Note: the PDK is modified. The flow below ran on ASAP7 with modified .lib files, in which the cells' delays, pin capacitances and power were randomly rescaled. The results are therefore not those of the original ASAP7. The other PDK files (.lef, .gds, wire RC) are unchanged.

===== src/rtl/ip_port_master.sv =====
// Requester front-end for one system_agent IP port: buffers core requests, allocates
// transaction tags, presents requests until granted and returns tagged completions.
module ip_port_master #(
    parameter int FIFO_DEPTH = 4,
    parameter int MAX_OUT    = 8
) (
    input  logic        clk,
    input  logic        rst_n,
    input  logic        core_req_valid,
    output logic        core_req_ready,
    input  logic        core_req_we,
    input  logic [15:0] core_req_addr,
    input  logic [31:0] core_req_wdata,
    output logic        core_rsp_valid,
    output logic [3:0]  core_rsp_tag,
    output logic [31:0] core_rsp_rdata,
    output logic [5:0]  ip_req_trans,
    output logic [15:0] ip_addr,
    output logic [31:0] ip_wdat,
    input  logic        ip_gnt,
    input  logic        ip_done,
    input  logic [3:0]  ip_trans_id,
    input  logic [31:0] ip_rdat,
    output logic        err_unexp
);

    localparam int PW = (FIFO_DEPTH > 1) ? $clog2(FIFO_DEPTH) : 1;
    localparam int CW = PW + 1;
    localparam int EW = 49;
    localparam logic [PW-1:0] PTR_ONE  = PW'(1);
    localparam logic [CW-1:0] CNT_ZERO = CW'(0);
    localparam logic [CW-1:0] CNT_ONE  = CW'(1);
    localparam logic [CW-1:0] CNT_TWO  = CW'(2);
    localparam logic [CW-1:0] CNT_FULL = CW'(FIFO_DEPTH);
    localparam logic [15:0]   TAG_MASK = (MAX_OUT >= 16) ? 16'hFFFF : ((16'd1 << MAX_OUT) - 16'd1);
    localparam logic [0:0]    S_IDLE   = 1'b0;
    localparam logic [0:0]    S_ISSUE  = 1'b1;

    function automatic logic [3:0] lowest_tag(input logic [15:0] v);
        logic [3:0] t;
        t = 4'd0;
        for (int i = 15; i >= 0; i--) begin
            if (v[i]) begin
                t = 4'(i);
            end else begin
                t = t;
            end
        end
        return t;
    endfunction

    logic [0:0]    state_q, state_d;
    logic [EW-1:0] fifo_mem_q [FIFO_DEPTH];
    logic [EW-1:0] fifo_mem_d [FIFO_DEPTH];
    logic [PW-1:0] wr_ptr_q, wr_ptr_d, rd_ptr_q, rd_ptr_d;
    logic [CW-1:0] count_q, count_d;
    logic          ready_q, ready_d;
    logic [5:0]    trans_q, trans_d;
    logic [15:0]   addr_q, addr_d;
    logic [31:0]   wdat_q, wdat_d;
    logic [15:0]   outstanding_q, outstanding_d;
    logic [15:0]   we_tag_q, we_tag_d;
    logic          rsp_valid_q, rsp_valid_d;
    logic [3:0]    rsp_tag_q, rsp_tag_d;
    logic [31:0]   rsp_rdata_q, rsp_rdata_d;
    logic          err_q, err_d;

    logic          push_s, pop_s, done_ok_s;
    logic [EW-1:0] head_s, next_s;
    logic [15:0]   free_s, free_next_s, gnt_mask_s, done_mask_s;

    // Request FIFO: write on accepted core request, read when the agent grants.
    always_comb begin
        push_s     = core_req_valid & ready_q;
        pop_s      = (state_q == S_ISSUE) & ip_gnt;
        fifo_mem_d = fifo_mem_q;
        if (push_s) begin
            fifo_mem_d[wr_ptr_q] = {core_req_we, core_req_addr, core_req_wdata};
            wr_ptr_d             = wr_ptr_q + PTR_ONE;
        end else begin
            wr_ptr_d = wr_ptr_q;
        end
        if (pop_s) begin
            rd_ptr_d = rd_ptr_q + PTR_ONE;
        end else begin
            rd_ptr_d = rd_ptr_q;
        end
        case ({push_s, pop_s})
            2'b10:   count_d = count_q + CNT_ONE;
            2'b01:   count_d = count_q - CNT_ONE;
            default: count_d = count_q;
        endcase
        ready_d = (count_d != CNT_FULL);
        head_s  = fifo_mem_q[rd_ptr_q];
        next_s  = fifo_mem_q[rd_ptr_q + PTR_ONE];
    end

    // Tag bookkeeping and completion return; a tag freed here is only visible next cycle.
    always_comb begin
        done_ok_s     = ip_done & outstanding_q[ip_trans_id];
        gnt_mask_s    = pop_s ? (16'd1 << trans_q[3:0]) : 16'd0;
        done_mask_s   = done_ok_s ? (16'd1 << ip_trans_id) : 16'd0;
        free_s        = ~outstanding_q & TAG_MASK;
        free_next_s   = free_s & ~gnt_mask_s;
        outstanding_d = (outstanding_q | gnt_mask_s) & ~done_mask_s;
        if (pop_s) begin
            we_tag_d = trans_q[4] ? (we_tag_q | gnt_mask_s) : (we_tag_q & ~gnt_mask_s);
        end else begin
            we_tag_d = we_tag_q;
        end
        rsp_valid_d = done_ok_s;
        rsp_tag_d   = done_ok_s ? ip_trans_id : 4'd0;
        rsp_rdata_d = (done_ok_s && !we_tag_q[ip_trans_id]) ? ip_rdat : 32'd0;
        err_d       = err_q | (ip_done & ~outstanding_q[ip_trans_id]);
    end

    // Issue FSM: latch head entry plus lowest free tag, hold until granted.
    always_comb begin
        state_d = state_q;
        trans_d = trans_q;
        addr_d  = addr_q;
        wdat_d  = wdat_q;
        case (state_q)
            S_IDLE: begin
                if ((count_q != CNT_ZERO) && (|free_s)) begin
                    state_d = S_ISSUE;
                    trans_d = {1'b1, head_s[48], lowest_tag(free_s)};
                    addr_d  = head_s[47:32];
                    wdat_d  = head_s[31:0];
                end else begin
                    state_d = S_IDLE;
                    trans_d = 6'd0;
                    addr_d  = 16'd0;
                    wdat_d  = 32'd0;
                end
            end
            S_ISSUE: begin
                if (ip_gnt) begin
                    if ((count_q >= CNT_TWO) && (|free_next_s)) begin
                        state_d = S_ISSUE;
                        trans_d = {1'b1, next_s[48], lowest_tag(free_next_s)};
                        addr_d  = next_s[47:32];
                        wdat_d  = next_s[31:0];
                    end else begin
                        state_d = S_IDLE;
                        trans_d = 6'd0;
                        addr_d  = 16'd0;
                        wdat_d  = 32'd0;
                    end
                end else begin
                    state_d = S_ISSUE;
                end
            end
            default: begin
                state_d = S_IDLE;
                trans_d = 6'd0;
                addr_d  = 16'd0;
                wdat_d  = 32'd0;
            end
        endcase
    end

    // State registers with synchronous active-low reset.
    always_ff @(posedge clk) begin
        if (!rst_n) begin
            state_q       <= S_IDLE;
            for (int i = 0; i < FIFO_DEPTH; i++) begin
                fifo_mem_q[i] <= {EW{1'b0}};
            end
            wr_ptr_q      <= {PW{1'b0}};
            rd_ptr_q      <= {PW{1'b0}};
            count_q       <= CNT_ZERO;
            ready_q       <= 1'b1;
            trans_q       <= 6'd0;
            addr_q        <= 16'd0;
            wdat_q        <= 32'd0;
            outstanding_q <= 16'd0;
            we_tag_q      <= 16'd0;
            rsp_valid_q   <= 1'b0;
            rsp_tag_q     <= 4'd0;
            rsp_rdata_q   <= 32'd0;
            err_q         <= 1'b0;
        end else begin
            state_q       <= state_d;
            fifo_mem_q    <= fifo_mem_d;
            wr_ptr_q      <= wr_ptr_d;
            rd_ptr_q      <= rd_ptr_d;
            count_q       <= count_d;
            ready_q       <= ready_d;
            trans_q       <= trans_d;
            addr_q        <= addr_d;
            wdat_q        <= wdat_d;
            outstanding_q <= outstanding_d;
            we_tag_q      <= we_tag_d;
            rsp_valid_q   <= rsp_valid_d;
            rsp_tag_q     <= rsp_tag_d;
            rsp_rdata_q   <= rsp_rdata_d;
            err_q         <= err_d;
        end
    end

    assign core_req_ready = ready_q;
    assign ip_req_trans   = trans_q;
    assign ip_addr        = addr_q;
    assign ip_wdat        = wdat_q;
    assign core_rsp_valid = rsp_valid_q;
    assign core_rsp_tag   = rsp_tag_q;
    assign core_rsp_rdata = rsp_rdata_q;
    assign err_unexp      = err_q;

endmodule


===== config.mk =====
export PLATFORM = asap7
export DESIGN_NAME = ip_port_master
export DESIGN_NICKNAME = d
export VERILOG_FILES = /design/src/rtl/ip_port_master.sv
export SDC_FILE = /design/constraint.sdc
export NUM_CORES = 1
export LEC_CHECK = 0
export BUFFER_PORTS_ARGS = -buffer_cell BUFx2_ASAP7_75t_R
export CAP_MARGIN = 0
export CORE_MARGIN = 1.5
export CORE_UTILIZATION = 54
export CORNER = TC
export DETAILED_ROUTE_END_ITERATION = 6
export PLACE_DENSITY = 0.78
export SLEW_MARGIN = 20
export SYNTH_ARGS = -nofsm -noshare
export SYNTH_HDL_FRONTEND = slang
export SYNTH_SLANG_ARGS = --single-unit
export TC_NLDM_LIB_FILES = /design/modified/asap7sc7p5t_AO_RVT_TT_nldm_211120.lib /design/modified/asap7sc7p5t_INVBUF_RVT_TT_nldm_220122.lib /design/modified/asap7sc7p5t_OA_RVT_TT_nldm_211120.lib /design/modified/asap7sc7p5t_SIMPLE_RVT_TT_nldm_211120.lib /design/modified/asap7sc7p5t_SEQ_RVT_TT_nldm_220123.lib

===== constraint.sdc =====
# times in ps, capacitances in fF
create_clock -name clk -period 540 [get_ports clk]
set_input_delay 27 -clock clk [delete_from_list [all_inputs] [get_ports clk]]
set_output_delay 27 -clock clk [all_outputs]
set_load 5 [all_outputs]

===== asap7_excerpts/config.mk =====
# Some lines of asap7/config.mk
# The design's config.mk overrides what is set with ?=.
export DONT_USE_CELLS          = *x1p*_ASAP7* *xp*_ASAP7*
export DONT_USE_CELLS          += SDF* ICG*
export IO_PLACER_H             ?= M4
export IO_PLACER_V             ?= M5
export PLACE_DENSITY ?= 0.60
export MIN_ROUTING_LAYER       ?= M2
export MIN_CLK_ROUTING_LAYER   ?= M4
export MAX_ROUTING_LAYER       ?= M7

===== asap7_excerpts/tech.lef =====
# Some lines of asap7/lef/asap7_tech_1x_201209.lef
LAYER M1
  TYPE ROUTING ;
  DIRECTION VERTICAL ;
  PITCH 0.036 ;
  WIDTH 0.018 ;
END M1
LAYER M2
  TYPE ROUTING ;
  DIRECTION HORIZONTAL ;
  WIDTH 0.018 ;
  PITCH 0.045 0.036 ;
END M2
LAYER M3
  TYPE ROUTING ;
  DIRECTION VERTICAL ;
  PITCH 0.036 ;
  WIDTH 0.018 ;
END M3
LAYER M4
  TYPE ROUTING ;
  DIRECTION HORIZONTAL ;
  PITCH 0.048 ;
  WIDTH 0.024 ;
END M4
LAYER M5
  TYPE ROUTING ;
  DIRECTION VERTICAL ;
  PITCH 0.048 ;
  WIDTH 0.024 ;
END M5
LAYER M6
  TYPE ROUTING ;
  DIRECTION HORIZONTAL ;
  PITCH 0.064 ;
  WIDTH 0.032 ;
END M6
LAYER M7
  TYPE ROUTING ;
  DIRECTION VERTICAL ;
  PITCH 0.064 ;
  WIDTH 0.032 ;
  TYPE ROUTING ;
  DIRECTION VERTICAL ;
END M7
# Some lines of asap7/lef/asap7sc7p5t_28_R_1x_220121a.lef
SITE asap7sc7p5t
  CLASS CORE ;
  SIZE 0.054 BY 0.270 ;
END asap7sc7p5t

===== asap7_excerpts/setRC.tcl =====
# Some lines of asap7/setRC.tcl
# Resistance in kohm and capacitance in fF, per um of wire. Final timing uses extracted values instead.
set_layer_rc -layer M2 -resistance 4.62311E-02 -capacitance 1.84542E-01
set_layer_rc -layer M3 -resistance 3.63251E-02 -capacitance 1.53955E-01
set_layer_rc -layer M4 -resistance 2.03083E-02 -capacitance 1.89434E-01
set_layer_rc -layer M5 -resistance 1.93005E-02 -capacitance 1.71593E-01
set_layer_rc -layer M6 -resistance 1.18619E-02 -capacitance 1.76146E-01
set_layer_rc -layer M7 -resistance 1.25311E-02 -capacitance 1.47030E-01
set_wire_rc -signal -resistance 3.23151E-02 -capacitance 1.73323E-01
set_wire_rc -clock -resistance 5.13971E-02 -capacitance 1.44549E-01

===== asap7_excerpts/modified/cells.lib =====
/* modified .lib: these are not the original PDK's values */
/* Excerpt of the modified library that the flow read. Cells: for some kinds of gate, the type with
   the most total area after synthesis (run 1). It also covers part of the worst setup path after
   synthesis (run 1). Delay tables are given for some arcs of that path, cut to the rows and columns
   near its slews and loads. Where several tables fit an arc's edges, the slowest sets its delay;
   tables that set no delay on this path are left out. Further tables are examples, with their first
   few index points only. Units and nominal conditions, the same in each file, are given once.
   Everything else is left out. */
/* /design/modified/asap7sc7p5t_AO_RVT_TT_nldm_211120.lib (modified) */
library (asap7sc7p5t_AO_RVT_TT_nldm_211120) {
  delay_model : table_lookup;
  capacitive_load_unit (1,ff);
  leakage_power_unit : "1pW";
  time_unit : "1ps";
  voltage_unit : "1V";
  nom_voltage : 0.7;
  lu_table_template (delay_template_7x7_x1) {
    variable_1 : input_net_transition;
    variable_2 : total_output_net_capacitance;
  }
  cell (AO21x1_ASAP7_75t_R) {
    area : 0.08748;
    leakage_power () {
      value : 158.946;
    }
    pin (Y) {
      direction : output;
      function : "(A1 * A2) + (B)";
    }
    pin (A1) {
      direction : input;
      capacitance : 0.639429;
    }
    pin (A2) {
      direction : input;
      capacitance : 0.655523;
    }
    pin (B) {
      direction : input;
      capacitance : 0.656348;
    }
  }
  cell (AO22x2_ASAP7_75t_R) {
    area : 0.1458;
    pin (Y) {
      direction : output;
      function : "(A1 * A2) + (B1 * B2)";
      timing () {
        related_pin : "B1";
        timing_sense : positive_unate;
        timing_type : combinational;
        when : "(!A1 * A2 * B2)";
        cell_fall (delay_template_7x7_x1) {
          index_1 ("20, 40, 80");
          index_2 ("1.44, 2.88");
          values ( \
            "55.9393, 62.3724", \
            "68.1393, 74.6032", \
            "86.2089, 92.9283" \
          );
        }
      }
    }
    pin (A1) {
      direction : input;
      capacitance : 0.586723;
    }
    pin (A2) {
      direction : input;
      capacitance : 0.64248;
    }
    pin (B1) {
      direction : input;
      capacitance : 0.628025;
    }
    pin (B2) {
      direction : input;
      capacitance : 0.672625;
    }
  }
}
/* /design/modified/asap7sc7p5t_INVBUF_RVT_TT_nldm_220122.lib (modified) */
library (asap7sc7p5t_INVBUF_RVT_TT_nldm_211120) {
  lu_table_template (delay_template_7x7_x1) {
    variable_1 : input_net_transition;
    variable_2 : total_output_net_capacitance;
  }
  cell (BUFx2_ASAP7_75t_R) {
    area : 0.0729;
    leakage_power () {
      value : 171.897;
    }
    pin (Y) {
      direction : output;
      function : "A";
    }
    pin (A) {
      direction : input;
      capacitance : 0.726619;
    }
  }
  cell (BUFx6f_ASAP7_75t_R) {
    area : 0.1458;
    pin (Y) {
      direction : output;
      function : "A";
      timing () {
        related_pin : "A";
        timing_sense : positive_unate;
        timing_type : combinational;
        cell_fall (delay_template_7x7_x1) {
          index_1 ("20, 40, 80, 160");
          index_2 ("2.88, 5.76");
          values ( \
            "24.4495, 27.0007", \
            "31.3648, 34.0426", \
            "40.9153, 43.8303", \
            "53.8417, 57.1046" \
          );
        }
      }
    }
    pin (A) {
      direction : input;
      capacitance : 1.6359;
    }
  }
  cell (INVx1_ASAP7_75t_R) {
    area : 0.04374;
    leakage_power () {
      value : 84.9236;
    }
    pin (Y) {
      direction : output;
      function : "!A";
    }
    pin (A) {
      direction : input;
      capacitance : 0.632327;
    }
  }
  cell (INVx5_ASAP7_75t_R) {
    area : 0.10206;
    pin (Y) {
      direction : output;
      function : "!A";
      timing () {
        related_pin : "A";
        timing_sense : negative_unate;
        timing_type : combinational;
        cell_fall (delay_template_7x7_x1) {
          index_1 ("40, 80, 160, 320");
          index_2 ("5.76, 11.52");
          values ( \
            "28.9034, 40.1989", \
            "37.9516, 53.5681", \
            "49.8499, 71.1411", \
            "64.1752, 93.6389" \
          );
        }
      }
    }
    pin (A) {
      direction : input;
      capacitance : 2.96564;
    }
  }
}
/* /design/modified/asap7sc7p5t_OA_RVT_TT_nldm_211120.lib (modified) */
library (asap7sc7p5t_OA_RVT_TT_nldm_211120) {
  lu_table_template (delay_template_7x7_x1) {
    variable_1 : input_net_transition;
    variable_2 : total_output_net_capacitance;
  }
  power_lut_template (power_template_7x7_x1) {
    variable_1 : input_transition_time;
    variable_2 : total_output_net_capacitance;
  }
  cell (OA211x2_ASAP7_75t_R) {
    area : 0.11664;
    leakage_power () {
      value : 274.112;
    }
    pin (Y) {
      direction : output;
      function : "(A1 * B * C) + (A2 * B * C)";
      timing () {
        related_pin : "A2";
        timing_sense : positive_unate;
        timing_type : combinational;
        cell_fall (delay_template_7x7_x1) {
          index_1 ("20, 40");
          index_2 ("1.44, 2.88, 5.76");
          values ( \
            "65.86, 73.1358, 84.8257", \
            "78.1154, 85.3009, 96.9958" \
          );
        }
      }
      internal_power () {
        related_pin : "C";
        when : "(!A1 * A2 * B)";
        rise_power (power_template_7x7_x1) {
          index_1 ("5, 10");
          index_2 ("1.44, 2.88, 5.76");
          values ( \
            "0.131365, 0.13568, 0.141193", \
            "0.129989, 0.134401, 0.140293" \
          );
        }
      }
    }
    pin (A1) {
      direction : input;
      capacitance : 0.561306;
    }
    pin (A2) {
      direction : input;
      capacitance : 0.594444;
    }
    pin (B) {
      direction : input;
      capacitance : 0.452884;
    }
    pin (C) {
      direction : input;
      capacitance : 0.465122;
    }
  }
}
/* /design/modified/asap7sc7p5t_SIMPLE_RVT_TT_nldm_211120.lib (modified) */
library (asap7sc7p5t_SIMPLE_RVT_TT_nldm_211120) {
  lu_table_template (delay_template_7x7_x1) {
    variable_1 : input_net_transition;
    variable_2 : total_output_net_capacitance;
  }
  power_lut_template (power_template_7x7_x1) {
    variable_1 : input_transition_time;
    variable_2 : total_output_net_capacitance;
  }
  cell (AND2x2_ASAP7_75t_R) {
    area : 0.08748;
    leakage_power () {
      value : 256.134;
    }
    pin (Y) {
      direction : output;
      function : "(A * B)";
      timing () {
        related_pin : "A";
        timing_sense : positive_unate;
        timing_type : combinational;
        cell_rise (delay_template_7x7_x1) {
          index_1 ("5, 10");
          index_2 ("1.44, 2.88, 5.76");
          values ( \
            "32.9643, 39.0429, 49.6038", \
            "35.0191, 41.0794, 51.681" \
          );
        }
      }
    }
    pin (A) {
      direction : input;
      capacitance : 0.44466;
    }
    pin (B) {
      direction : input;
      capacitance : 0.484216;
    }
  }
  cell (FAx1_ASAP7_75t_R) {
    area : 0.20412;
    leakage_power () {
      value : 347.99;
    }
    pin (CON) {
      direction : output;
      function : "(!A * !B) + (!A * !CI) + (!B * !CI)";
      timing () {
        related_pin : "A";
        timing_sense : negative_unate;
        timing_type : combinational;
        cell_rise (delay_template_7x7_x1) {
          index_1 ("5, 10, 20");
          index_2 ("0.72, 1.44, 2.88");
          values ( \
            "29.144, 37.6932, 54.6983", \
            "31.5715, 40.2024, 57.1866", \
            "35.9154, 44.5354, 61.5873" \
          );
        }
      }
    }
    pin (SN) {
      direction : output;
      function : "(A * B * !CI) + (A * !B * CI) + (!A * B * CI) + (!A * !B * !CI)";
    }
    pin (A) {
      direction : input;
      capacitance : 1.71734;
    }
    pin (B) {
      direction : input;
      capacitance : 1.87691;
    }
    pin (CI) {
      direction : input;
      capacitance : 1.40479;
    }
  }
  cell (NAND2x1_ASAP7_75t_R) {
    area : 0.08748;
    leakage_power () {
      value : 141.415;
    }
    pin (Y) {
      direction : output;
      function : "(!A) + (!B)";
      timing () {
        related_pin : "A";
        timing_sense : negative_unate;
        timing_type : combinational;
        cell_rise (delay_template_7x7_x1) {
          index_1 ("5, 10");
          index_2 ("0.72, 1.44, 2.88");
          values ( \
            "12.245, 15.7427, 22.5649", \
            "14.2691, 17.8817, 24.6811" \
          );
        }
      }
      internal_power () {
        related_pin : "B";
        rise_power (power_template_7x7_x1) {
          index_1 ("5, 10");
          index_2 ("0.72, 1.44");
          values ( \
            "0.211346, 0.219753", \
            "0.203031, 0.209618" \
          );
        }
      }
    }
    pin (A) {
      direction : input;
      capacitance : 0.940674;
    }
    pin (B) {
      direction : input;
      capacitance : 0.940814;
    }
  }
  cell (NOR2x1_ASAP7_75t_R) {
    area : 0.08748;
    leakage_power () {
      value : 152.637;
    }
    pin (Y) {
      direction : output;
      function : "(!A * !B)";
      timing () {
        related_pin : "A";
        timing_sense : negative_unate;
        timing_type : combinational;
        cell_rise (delay_template_7x7_x1) {
          index_1 ("5, 10, 20");
          index_2 ("0.72, 1.44");
          values ( \
            "19.372, 25.2281", \
            "22.5104, 28.4127", \
            "27.4933, 34.0611" \
          );
        }
      }
    }
    pin (A) {
      direction : input;
      capacitance : 0.961306;
    }
    pin (B) {
      direction : input;
      capacitance : 0.976493;
    }
  }
  cell (OR3x1_ASAP7_75t_R) {
    area : 0.08748;
    leakage_power () {
      value : 111.629;
    }
    pin (Y) {
      direction : output;
      function : "(A) + (B) + (C)";
    }
    pin (A) {
      direction : input;
      capacitance : 0.644745;
    }
    pin (B) {
      direction : input;
      capacitance : 0.602838;
    }
    pin (C) {
      direction : input;
      capacitance : 0.603149;
    }
  }
  cell (OR4x2_ASAP7_75t_R) {
    area : 0.11664;
    pin (Y) {
      direction : output;
      function : "(A) + (B) + (C) + (D)";
      timing () {
        related_pin : "B";
        timing_sense : positive_unate;
        timing_type : combinational;
        cell_fall (delay_template_7x7_x1) {
          index_1 ("20, 40");
          index_2 ("2.88, 5.76, 11.52");
          values ( \
            "61.748, 70.7117, 85.2423", \
            "67.442, 76.4428, 90.9663" \
          );
        }
      }
    }
    pin (A) {
      direction : input;
      capacitance : 0.647735;
    }
    pin (B) {
      direction : input;
      capacitance : 0.601219;
    }
    pin (C) {
      direction : input;
      capacitance : 0.597673;
    }
    pin (D) {
      direction : input;
      capacitance : 0.616654;
    }
  }
  cell (OR5x2_ASAP7_75t_R) {
    area : 0.13122;
    pin (Y) {
      direction : output;
      function : "(A) + (B) + (C) + (D) + (E)";
      timing () {
        related_pin : "D";
        timing_sense : positive_unate;
        timing_type : combinational;
        cell_fall (delay_template_7x7_x1) {
          index_1 ("40, 80");
          index_2 ("1.44, 2.88, 5.76");
          values ( \
            "74.6115, 80.897, 90.7633", \
            "81.9145, 88.2627, 98.1344" \
          );
        }
      }
    }
    pin (A) {
      direction : input;
      capacitance : 0.563644;
    }
    pin (B) {
      direction : input;
      capacitance : 0.511731;
    }
    pin (C) {
      direction : input;
      capacitance : 0.509721;
    }
    pin (D) {
      direction : input;
      capacitance : 0.511376;
    }
    pin (E) {
      direction : input;
      capacitance : 0.55175;
    }
  }
  cell (TIELOx1_ASAP7_75t_R) {
    area : 0.04374;
    leakage_power () {
      value : 3.21184;
    }
    pin (L) {
      direction : output;
      function : "0";
    }
  }
  cell (XNOR2x2_ASAP7_75t_R) {
    area : 0.16038;
    leakage_power () {
      value : 364.267;
    }
    pin (Y) {
      direction : output;
      function : "(A * B) + (!A * !B)";
      timing () {
        related_pin : "A";
        timing_sense : positive_unate;
        timing_type : combinational;
        when : "B";
        cell_rise (delay_template_7x7_x1) {
          index_1 ("5, 10, 20");
          index_2 ("1.44, 2.88");
          values ( \
            "33.0693, 38.6502", \
            "34.8129, 40.393", \
            "38.2078, 43.7695" \
          );
        }
      }
    }
    pin (A) {
      direction : input;
      capacitance : 0.992108;
    }
    pin (B) {
      direction : input;
      capacitance : 0.959155;
    }
  }
}
/* /design/modified/asap7sc7p5t_SEQ_RVT_TT_nldm_220123.lib (modified) */
library (asap7sc7p5t_SEQ_RVT_TT_nldm_220123) {
  lu_table_template (delay_template_7x7) {
    variable_1 : input_net_transition;
    variable_2 : total_output_net_capacitance;
  }
  power_lut_template (passive_power_template_7x1) {
    variable_1 : input_transition_time;
  }
  cell (DFFHQNx1_ASAP7_75t_R) {
    area : 0.2916;
    leakage_power () {
      value : 284.874;
    }
    pin (QN) {
      direction : output;
      function : "IQN";
      timing () {
        related_pin : "CLK";
        timing_sense : non_unate;
        timing_type : rising_edge;
        cell_rise (delay_template_7x7) {
          index_1 ("5, 10");
          index_2 ("2.88, 5.76, 11.52, 23.04");
          values ( \
            "85.3637, 104.394, 138.191, 203.473", \
            "87.8418, 106.869, 140.667, 205.943" \
          );
        }
      }
    }
    pin (CLK) {
      direction : input;
      capacitance : 0.484231;
      internal_power () {
        when : "(!D * !QN)";
        fall_power (passive_power_template_7x1) {
          index_1 ("5, 10");
          values ( \
            "0.522192, 0.519069" \
          );
        }
      }
    }
    pin (D) {
      direction : input;
      capacitance : 0.569998;
    }
    ff (IQN,IQNN) {
      clocked_on : "CLK";
      next_state : "!D";
    }
  }
}

(results with the modified .lib)
======== Use of the excerpt's cells after synthesis (run 1) ========
instances and area
  cell type         number  total area (µm²)
  DFFHQNx1          320     93.312
  OA211x2           380     44.323
  NAND2x1           376     32.892
  AO21x1            205     17.933
  BUFx2             173     12.612
  INVx1             263     11.504
  NOR2x1            102     8.923
  AND2x2            53      4.636
  OR3x1             13      1.137
  BUFx6f            5       0.729
  XNOR2x2           4       0.642
  FAx1              1       0.204
  INVx5             2       0.204
  AO22x2            1       0.146
  OR5x2             1       0.131
  OR4x2             1       0.117
  TIELOx1           1       0.044
  other types (19)  111     12.889
  all cells         2012    242.378

======== Slew, load and delay along the worst setup path after synthesis (run 1) ========
OpenSTA, ideal clock, no wires.
start of the path
  path type ............................... flip-flop to flip-flop
  launch clock arrival .................... 0.0 ps
arcs
  cell type  pins     transitions  input transition (ps)  load (fF)  arc delay (ps)  arrival at the output (ps)
  DFFHQNx1   CLK->QN  rise->rise   0.0                    8.42       117.5           117.5
  INVx5      A->Y     rise->fall   118.4                  6.11       44.8            162.3
  OR5x2      D->Y     fall->fall   54.8                   4.14       87.9            250.2
  AO22x2     B1->Y    fall->fall   37.3                   2.23       70.0            320.3
  OR4x2      B->Y     fall->fall   28.3                   9.13       81.6            401.8
  BUFx6f     A->Y     fall->fall   52.7                   4.88       36.3            438.2
  AO32x1     A2->Y    fall->fall   13.7                   0.59       54.2            492.4
  OA211x2    A2->Y    fall->fall   20.4                   0.57       61.7            554.1
end of the path
  arrival ................................. 554.1 ps
  required time ........................... 527.7 ps
  setup slack ............................. -26.4 ps

(results with the modified .lib)
==> results by group, run 1 <==
Status
  • Status: finished, violations left
  • Violated checks: negative setup slack

Critical path
  • Highest fanout seen on the critical path: 144
  • Critical path, cell by cell: BUFx24, OA211x2, AO21x1, AO32x1, OA211x2
  • Startpoint type of the worst setup path: flop
  • Reg2reg path depth: 5
  • CP Class: reg -> reg
  • Critical Path End Type: flop
  • Worst EP arrival: 685 ps
  • Crit-path most repeated cell: OA211x2_ASAP7_75t_R
  • Crit path required time: 660 ps
  • Stage delay of the slowest cell on the critical path: 135 ps
  • Crit-path slowest cell: OA211x2_ASAP7_75t_R

Clock network
  • Number of clock sinks seen by CTS: 320
  • H-tree depth reported by CTS: 1
  • Clock Latency Late Sink: 138 ps
  • Buffer depth of the longest clock path: 3
  • TritonCTS clock tree: built
  • Clock transition at path regs: 23 ps
  • CTS Root Buffer Type: BUFx4_ASAP7_75t_R
  • Number of buffers created by CTS: 31

Synthesis
  • Combined area of all synthesized cells: 242 um2
  • Synthesis-stage register bit count: 320
  • Predominant post-synthesis flop cell: DFFHQNx1_ASAP7_75t_R
  • Fraction of post-synthesis cell area in the top cell type by area: 0.385
  • Synthesized Nets: 2103
  • Largest area contributor in the netlist: DFFHQNx1_ASAP7_75t_R
  • Dominant cells by area after synthesis: DFFHQNx1_ASAP7_75t_R (38%), OA211x2_ASAP7_75t_R (18%), NAND2x1_ASAP7_75t_R (14%), AO21x1_ASAP7_75t_R (7.4%), BUFx2_ASAP7_75t_R (5.2%)
  • Share of flip-flops with an asynchronous set or reset: 0
  • Average cell area after synthesis: 0.120 um2
  • Warnings, synthesis: 1
  • Number of unique standard cell types used by synthesis: 36
  • Number of instances in the synthesized netlist: 2012
  • Part of the Yosys area used for sequential elements: 0.385

Cells and area
  • Post-layout net count: 2574
  • Fraction of final layout cells sized beyond drive strength 1: 0.452
  • Number of antenna diodes: 0
  • Area of all placed cells without fillers: 290 um2
  • End-of-flow core utilization: 0.650
  • Most common cell after layout, fill and taps aside: BUFx2_ASAP7_75t_R
  • Highest-count cells in the layout ignoring fill and taps: BUFx2_ASAP7_75t_R (556), OA211x2_ASAP7_75t_R (380), NAND2x1_ASAP7_75t_R (376)
  • Area Growth Syn to Fin: 19.6%

Drt
  • Total DRC errors in the routed layout: 0
  • Detailed-router iteration count before antenna repair: 4
  • Post-DR vias/cell: 7.40
  • Sum of M4 wire segment lengths after detailed routing: 546 um
  • Remaining antenna violation count: 0
  • Routed M2 length: 1970 um
  • Drt wl/cell: 2.11 um
  • Initial drt markers: 474
  • Number of vias in the routed layout: 19700
  • Routed Wire Length: 5610 um
  • M3 wire length: 2880 um

Power and ir drop
  • Cell leakage power: 402 nW
  • Power per cell area: 6810 mW/mm2
  • Design Power: 1.98 mW
  • VDD IR max: 3.69 mV

STA
  • Minimum clock period: 565 ps
  • Aggregate negative setup slack: -124 ps
  • Clock skew: 13.9 ps
  • Count of endpoints failing hold in the final timing report: 0
  • Final number of max-transition violations: 0
  • Slew @ Worst Pin: 248 ps
  • Timing-limited maximum frequency: 1.77 GHz
  • Share of the clock period used by the worst path after layout: 1.05
  • Relative slew slack: 0.226
  • Final worst hold slack: 4.48 ps
  • Number of setup violations in the final report: 10
  • Setup ws final: -25.0 ps

Die
  • Number of I/O pins: 183
  • Site row count: 78
  • Die area: 585 um2
  • Core Footprint: 446 um2
  • Die boundary height: 24.2 um
  • Horizontal extent of the die: 24.2 um
  • Initial Utilization: 0.544

Place
  • Placer congestion estimate: 0.537
  • Placed Instance Area: 254 um2
  • Count of input and output buffers: 181
  • Final HPWL from detailed placement: 3120 um

GRT
  • Global-route wire length before repair: 8860 um
  • Global-route usage over all layers: 0.111
  • Vias in the first global route: 18400
  • Largest net degree at the start of global routing: 145
  • Total congestion overflow after global routing: 0

Hold path
  • Worst min-delay path class: in -> reg
  • Worst Hold Depth: 3

Run
  • Max-cap viol count: 0
==> cell usage after synthesis, drive strengths merged, types with 4 or more instances <==
cell type,instances
NOR2,102
OR3,13
OR2,7
AND2,53
OA211,380
AND3,5
AO32,55
INV,268
AO221,4
AO21,205
BUF,178
DFFHQN,320
OR4,10
NAND2,376
XNOR2,4
AND4,6
==> where the power goes <==
group          switching (mW)  internal, mW
combinational           0.364         0.264
sequential             0.0571         0.738
clock                   0.259         0.293
total                   0.680          1.29
==> logic make-up after synthesis <==
kind of cell    after synthesis  share of synthesized area
compound gates              662                      0.296
simple gates                578                      0.211
buf+inv                     446                      0.104
flops                       320                      0.385
xor+xnor                      4                    0.00265
fa+ha+maj                     1                   0.000842
other cells                   1                   0.000180
==> state kept, by name (all words and copies together), names as in the netlist <==
name,cells
core_req_ready,1
core_rsp_rdata,32
core_rsp_tag,4
core_rsp_valid,1
count_q,3
err_unexp,1
fifo_mem_q,196
ip_addr,16
ip_req_trans,5
ip_wdat,32
outstanding_q,16
rd_ptr_q,2
state_q,1
we_tag_q,8
wr_ptr_q,2
==> per-stage QoR <==
step	setup WS, ps	cells
2_1_floorplan	-3.35	2012
3_3_place_gp	25.3	2226
3_5_place_dp	14.9	2226
4_1_cts	2.62	2659
5_1_grt	-2.43	2663
6_report	-25.0	2663
==> layout make-up <==
cell class | count | area (um2)
Clock inverter | 9 | 0.554
Inverter | 268 | 12.0
Clock buffer | 48 | 7.19
Sequential cell | 320 | 93.4
Fill cell | 2229 | 156
Tap cell | 156 | 4.55
Tie cell | 1 | 0.0437
Multi-Input combinational cell | 1245 | 124
Timing Repair Buffer | 616 | 48.3
==> path summary, 6_finish.rpt <==
kind	startpoint	to	slack (ps)
worst max-delay path	rd_ptr_q[0]	ip_wdat[12]	-25
worst min-delay path	rst_n	core_rsp_valid	4
worst max register to register	rd_ptr_q[0]	ip_wdat[12]	-25
worst min register to register	count_q[0]	core_req_ready	116
==> worst max-delay path, delay by kind of cell (launching register included) <==
kind,cells,cell delay [ps]
AO/OA/AOI/OAI,4,309
flip-flops,1,117
buffers and inverters,1,56
==> metal layers <==
layer,vias to the layer above,global-route usage,part of all wire
M1,7783,-,-
M2,10600,0.247,0.35
M3,1173,0.243,0.51
M4,185,0.0209,0.097
M5,2,0.0281,0.039
M6,0,0,0
M7,-,0,0
==> repair_timing <==
| action | CTS | global route |
|---|---|---|
| hold buffers | 376 | 0 |
| gates resized for setup | 0 | 6 |
| endpoints found under the hold margin | 245 | 0 |
| endpoints found under the setup margin | 0 | 48 |
| setup buffers | 0 | 4 |
Note: power is estimated with default switching activity, not from simulation.
==> run 2, diff against run 1 <==
Settings changed: ABC_AREA set to 1, CORE_UTILIZATION 54 to 55, CTS_CLUSTER_SIZE set to 20, GPL_TIMING_DRIVEN set to 0, PLACE_DENSITY 0.78 to 0.79.
(results with the modified .lib)
==> results by group, run 2 <==
Status
  • Status: finished, violations left
  • Violated checks: negative setup slack

Die
  • Number of I/O pins: 183
  • Core Footprint: 469 um2
  • Die boundary height: 24.7 um
  • Initial Utilization: 0.554
  • Die area: 611 um2
  • Horizontal extent of the die: 24.7 um
  • Site row count: 80

Drt
  • Detailed-router iteration count before antenna repair: 4
  • Routed Wire Length: 6960 um
  • Drt wl/cell: 2.42 um
  • Remaining antenna violation count: 0
  • Initial drt markers: 412
  • Total DRC errors in the routed layout: 0
  • Number of vias in the routed layout: 21500
  • Post-DR vias/cell: 7.48

STA
  • Number of setup violations in the final report: 24
  • Timing-limited maximum frequency: 1.83 GHz
  • Setup ws final: -6.61 ps
  • Final number of max-transition violations: 0
  • Clock skew: 11.3 ps
  • Slew @ Worst Pin: 136 ps
  • Relative slew slack: 0.573
  • Final worst hold slack: 3.36 ps
  • Minimum clock period: 547 ps
  • Aggregate negative setup slack: -72.4 ps
  • Setup repair after global routing missed its margin: yes
  • Count of endpoints failing hold in the final timing report: 0
  • Share of the clock period used by the worst path after layout: 1.01

Critical path
  • CP Class: reg -> reg
  • Crit path required time: 622 ps
  • Critical Path End Type: flop
  • Worst EP arrival: 629 ps
  • Startpoint type of the worst setup path: flop
  • Stage delay of the slowest cell on the critical path: 96 ps
  • Crit-path slowest cell: DFFHQNx1_ASAP7_75t_R
  • Highest fanout seen on the critical path: 10
  • Crit-path most repeated cell: NAND2x2_ASAP7_75t_R
  • Critical path, cell by cell: INVx4, NAND2x2, INVx5, NAND3x2, NAND2x2, NAND2x2, NOR2x2, NAND2x2, AND2x6, BUFx6f, NAND2x1, AOI21x1

Synthesis
  • Share of flip-flops with an asynchronous set or reset: 0
  • Predominant post-synthesis flop cell: DFFHQNx1_ASAP7_75t_R
  • Number of instances in the synthesized netlist: 2389
  • Share of synthesized cell area in and, or, nand and nor gates: 0.118
  • Synthesized-area fraction occupied by ao, oa, aoi and oai cells: 0.362
  • Top cells by count, synth: INVx1_ASAP7_75t_R (632), AO21x1_ASAP7_75t_R (575), DFFHQNx1_ASAP7_75t_R (320), BUFx2_ASAP7_75t_R (162), NAND2x1_ASAP7_75t_R (161)
  • Average cell area after synthesis: 0.109 um2
  • Warnings, synthesis: 1
  • Synthesized Nets: 2480
  • Combined area of all synthesized cells: 260 um2
  • Post-synthesis adder-cell area fraction: 0.000786
  • Largest family of logic cells by synthesized area: compound AO/OA/AOI/OAI gates
  • Synthesis-stage register bit count: 320
  • Dominant cell by count in the synthesized netlist: INVx1_ASAP7_75t_R
  • Part of the Yosys area used for sequential elements: 0.360
  • Dominant cells by area after synthesis: DFFHQNx1_ASAP7_75t_R (36%), AO21x1_ASAP7_75t_R (19%), INVx1_ASAP7_75t_R (11%), OAI21x1_ASAP7_75t_R (7.1%), NAND2x1_ASAP7_75t_R (5.4%)
  • Fraction of post-synthesis cell area in the top cell type by area: 0.360
  • Post-synthesis share of cell area spent on xor and xnor gates: 0.00124
  • Largest area contributor in the netlist: DFFHQNx1_ASAP7_75t_R
  • Number of unique standard cell types used by synthesis: 31

Cells and area
  • Most common cell after layout, fill and taps aside: INVx1_ASAP7_75t_R
  • Number of antenna diodes: 0
  • Post-layout net count: 2808
  • Fraction of final layout cells sized beyond drive strength 1: 0.221
  • Highest-count cells in the layout ignoring fill and taps: INVx1_ASAP7_75t_R (628), AO21x1_ASAP7_75t_R (575), BUFx2_ASAP7_75t_R (455)
  • End-of-flow core utilization: 0.627
  • Count of fill cells added during filler insertion: 2439
  • Reg with most FFs: fifo_mem_q
  • Register cell area after layout: 93.4 um2
  • Area of all placed cells without fillers: 294 um2
  • Total area of multi-input combinational cells: 126 um2
  • Max reg flops: 196
  • Area Growth Syn to Fin: 13.3%

GRT
  • Largest net degree at the start of global routing: 21
  • M3 Track Usage GR: 0.287
  • Total congestion overflow after global routing: 0
  • Global-route wire length before repair: 10500 um
  • Fraction of M2 tracks used by global routing: 0.299
  • Vias in the first global route: 19700
  • Busiest layer in global routing: M2
  • Global routing M4 resource utilization: 0.0296
  • Global-route usage over all layers: 0.132

Clock network
  • Buffer depth of the longest clock path: 3
  • Clock Latency Late Sink: 112 ps
  • CTS Root Buffer Type: BUFx8_ASAP7_75t_R
  • Number of buffers created by CTS: 19
  • Clock transition at path regs: 20 ps
  • Number of clock sinks seen by CTS: 320
  • H-tree depth reported by CTS: 1
  • TritonCTS clock tree: built

Place
  • Final HPWL from detailed placement: 4830 um
  • Placer congestion estimate: 0.599
  • Count of input and output buffers: 181
  • Placed Instance Area: 277 um2

Power and ir drop
  • VDD IR max: 4.66 mV
  • Power per cell area: 7940 mW/mm2
  • Design Power: 2.33 mW
  • Cell leakage power: 363 nW

Hold path
  • Worst min-delay path class: in -> reg

Run
  • Max-cap viol count: 0
## run 2: cell types whose count changed after synthesis, sizes merged, moves of 75 or more
cell	delta
NOR2	-91
AO21	+370
OAI21	+156
AOI21	+75
NAND2	-203
OA211	-380
INV	+374
## run 2: power by group
part / switching [mW] / internal [mW]
combinational: 0.700 / 0.309
clock: 0.249 / 0.256
sequential: 0.0653 / 0.755
## run 2: worst paths after layout
path	start	to	slack, ps	depth (start not counted)
hold / removal	core_req_wdata[29]	fifo_mem_q[176]	3	4
setup / recovery	state_q	ip_addr[15]	-7	12
setup reg to reg	state_q	ip_addr[15]	-7	12
hold reg to reg	err_unexp	err_unexp	91	1
## run 2: timing repair
action / in CTS / in global routing
gates cloned: 0 / 1
hold buffers: 114 / 0
hold endpoints to repair: 66 / 0
pin swaps: 2 / 10
gates resized for setup: 10 / 26
setup buffers: 4 / 7
setup endpoints to repair: 52 / 121
## run 2: cell type report
type / instances / share of cell area
multi-input cells: 1257 / 0.429
flip-flops and latches: 320 / 0.318
inverters: 642 / 0.0968
repair buffers: 307 / 0.0771
plain buffers: 169 / 0.0441
clock buffers: 19 / 0.0192
well taps: 160 / 0.0159
tie cells: 1 / 0.000149
## run 2: critical path: cells and delay by family (launching register included)
kind	cells	cell delay, ps
AOI/OAI and AO/OA	1	26
buffers and inverters	3	112
DFF	1	96
and+or+nand+nor	8	275
## run 2: per-layer routing
| layer | wire length [um] | vias to the layer above |
|---|---|---|
| M1 | - | 8180 |
| M2 | 2340 | 11400 |
| M3 | 3500 | 1749 |
| M4 | 937 | 178 |
| M5 | 185 | 0 |
| M6 | 0 | 0 |
| M7 | 0 | - |
## run 2: stage by stage
stage	cells	setup WS, ps
2_1_floorplan	2389	15.4
3_3_place_gp	2730	-31.7
3_5_place_dp	2730	-41.9
4_1_cts	2867	0.614
5_1_grt	2875	-17.3
6_report	2875	-6.61
## run 2: cells by family (layout without fill, tap and decap cells)
kind of cell / count (synthesis) / after routing
AOI/OAI and AO/OA: 933 / 933
buffers and inverters: 811 / 1137
other: 1 / 1
xor gates and xnor gates: 2 / 2
DFF: 320 / 320
and+or+nand+nor: 321 / 321
adders and majority gates: 1 / 1
==> run 3, diff against run 2 <==
Settings changed: ABC_AREA 1 to 0, CORE_UTILIZATION 55 to 54, PLACE_DENSITY 0.79 to 0.78, SKIP_LAST_GASP set to 1.
(results with the modified .lib)
==> results by group, run 3 (synthesized netlist as in run 1, its figures left out) <==
STA
  • Minimum clock period: 557 ps
  • Count of endpoints failing hold in the final timing report: 0
  • Number of setup violations in the final report: 37
  • Timing-limited maximum frequency: 1.79 GHz
  • Relative slew slack: 0.445
  • Final number of max-transition violations: 0
  • Setup repair after global routing missed its margin: yes
  • Share of the clock period used by the worst path after layout: 1.03
  • Clock skew: 14.0 ps
  • Aggregate negative setup slack: -217 ps
  • Setup ws final: -17.2 ps
  • Slew @ Worst Pin: 178 ps

Power and ir drop
  • Net Switching: 0.733 mW
  • Fraction of power consumed by the clock network: 0.273
  • Fraction of power spent switching nets: 0.360
  • VDD IR max: 3.46 mV
  • Power per cell area: 6830 mW/mm2
  • Relative contribution of combinational cells to total power: 0.337
  • P_int: 1.31 mW
  • Cell leakage power: 414 nW
  • Portion of total power attributed to sequential cells: 0.390

Die
  • Number of I/O pins: 183
  • Horizontal extent of the die: 24.2 um
  • Die boundary height: 24.2 um
  • Initial Utilization: 0.544
  • Site row count: 78
  • Die area: 585 um2
  • Core Footprint: 446 um2

Cells and area
  • Max reg flops: 196
  • Area Growth Syn to Fin: 23.1%
  • Most common cell after layout, fill and taps aside: BUFx2_ASAP7_75t_R
  • Non-filler cells in the finished layout: 2810
  • Register cell area after layout: 93.4 um2
  • Post-layout net count: 2721
  • Number of antenna diodes: 0
  • Reg with most FFs: fifo_mem_q
  • Total area of multi-input combinational cells: 124 um2
  • Count of fill cells added during filler insertion: 2239
  • Highest-count cells in the layout ignoring fill and taps: BUFx2_ASAP7_75t_R (724), OA211x2_ASAP7_75t_R (380), NAND2x1_ASAP7_75t_R (376)
  • Fraction of final layout cells sized beyond drive strength 1: 0.483
  • End-of-flow core utilization: 0.669

Place
  • Count of input and output buffers: 181
  • Placer congestion estimate: 0.608
  • Worst setup slack after placement: -46.4 ps
  • Final HPWL from detailed placement: 4570 um
  • Placed Cells: 2349

Critical path
  • Reg2reg path depth: 8
  • Crit path required time: 665 ps
  • Worst setup slack for register-to-register paths: -17 ps
  • Crit. Startpoint: ip_req_trans[2]
  • Highest fanout seen on the critical path: 9
  • Critical path, cell by cell: BUFx3, OR4x1, AO22x2, OR4x2, BUFx6f, BUFx6f, AO32x1, OA211x2
  • Crit-path most repeated cell: BUFx6f_ASAP7_75t_R
  • Endpoint of the worst-slack reg-to-reg timing path: ip_wdat[19]
  • Crit-path slowest cell: DFFHQNx2_ASAP7_75t_R
  • CP Class: reg -> reg
  • Startpoint type of the worst setup path: flop
  • WP depth: 8
  • Critical Path End Type: flop
  • Combined buffer and inverter count along the critical path: 3
  • Worst EP arrival: 682 ps
  • Timing endpoint of the critical path: ip_wdat[19]
  • Stage delay of the slowest cell on the critical path: 119 ps
  • Kind of cell with the highest combined delay on the critical path: compound AO/OA/AOI/OAI gates
  • Worst R2R Start: ip_req_trans[2]

Status
  • Status: finished, violations left
  • Violated checks: negative setup slack

Clock network
  • Number of buffers created by CTS: 31
  • H-tree depth reported by CTS: 1
  • Clock transition at path regs: 23 ps
  • Number of clock sinks seen by CTS: 320
  • Buffer depth of the longest clock path: 3
  • TritonCTS clock tree: built
  • Clock Latency Late Sink: 141 ps
  • CTS Root Buffer Type: BUFx4_ASAP7_75t_R

Drt
  • Post-DR vias/cell: 7.72
  • Initial drt markers: 514
  • Detailed-router iteration count before antenna repair: 4
  • Remaining antenna violation count: 0
  • Drt wl/cell: 2.55 um
  • Number of vias in the routed layout: 21700
  • Total DRC errors in the routed layout: 0
  • Routed Wire Length: 7170 um

GRT
  • Global-route usage over all layers: 0.141
  • Vias in the first global route: 20100
  • Largest net degree at the start of global routing: 16
  • Total congestion overflow after global routing: 0
  • Global-route wire length before repair: 10700 um

Run
  • Max-cap viol count: 0

Hold path
  • Worst min-delay path class: in -> reg
## run 3: changes by cell type in the layout (fill, tap and decap cells not counted), sizes merged, moves of 75 or more
cell   change
INV      -366
OA211    +380
OAI21    -156
AOI21     -75
AO21     -370
NAND2    +203
NOR2      +91
BUF      +316
## run 3: metal layers
metal  GRT usage  wire length [um]  vias to the layer above
M7      0.000574                 0                        -
M2         0.307              2290                    11300
M6             0                 0                        0
M4        0.0293               958                      350
M1             -                 -                     8077
M3         0.298              3490                     1968
M5        0.0514               435                        2
## run 3: worst min-delay path by stage
stage	from	to	slack (ps)	cells past startpoint
2_1_floorplan	ip_trans_id[3]	core_rsp_tag[3]	43	1
3_3_place_gp	ip_rdat[24]	core_rsp_rdata[24]	63	2
3_5_place_dp	ip_rdat[23]	core_rsp_rdata[23]	64	2
4_1_cts	core_req_addr[1]	fifo_mem_q[131]	4	5
5_1_grt	core_req_addr[5]	fifo_mem_q[184]	2	5
6_report	core_req_addr[5]	fifo_mem_q[184]	7	5
## run 3: final cells by class
class	instances	share of cell area
Tap cell	156	0.0152
Multi-Input combinational cell	1245	0.415
Tie cell	1	0.000147
Sequential cell	320	0.313
Clock buffer	48	0.0241
Buffer	178	0.0449
Clock inverter	9	0.00249
Inverter	268	0.0402
Timing Repair Buffer	585	0.145
## run 3: worst min-delay path, stage by stage
cell,delay (ps)
BUFx2_ASAP7_75t_R,17
BUFx2_ASAP7_75t_R,20
BUFx2_ASAP7_75t_R,20
BUFx2_ASAP7_75t_R,24
OA211x2_ASAP7_75t_R,58
## run 3: power by group through the flow
stage / clock [mW] / combinational [mW] / sequential (mW)
after floorplan: 0 / 0.464 / 0.815
after global routing: 0.577 / 0.710 / 0.799
final: 0.557 / 0.687 / 0.795
after global placement: 0 / 0.594 / 0.822
after detailed placement: 0 / 0.599 / 0.822
after CTS: 0.552 / 0.669 / 0.794
## run 3: timing repair
| item | CTS | global route |
|---|---|---|
| resized for setup | 14 | 7 |
| endpoints found under the hold margin | 242 | 0 |
| pin swaps | 15 | 5 |
| setup buffers | 23 | 6 |
| hold buffers | 373 | 0 |
| setup endpoints to repair | 83 | 82 |
| cloned | 2 | 0 |
## run 3: through the flow
stage / total power [mW] / hold slack, ps / area (um2)
after floorplan: 1.28 / 42.5 / 242
after global placement: 1.42 / 63.4 / 260
after detailed placement: 1.42 / 63.6 / 260
after CTS: 2.02 / 4.05 / 298
after global routing: 2.09 / 2.46 / 298
final: 2.04 / 7.49 / 298
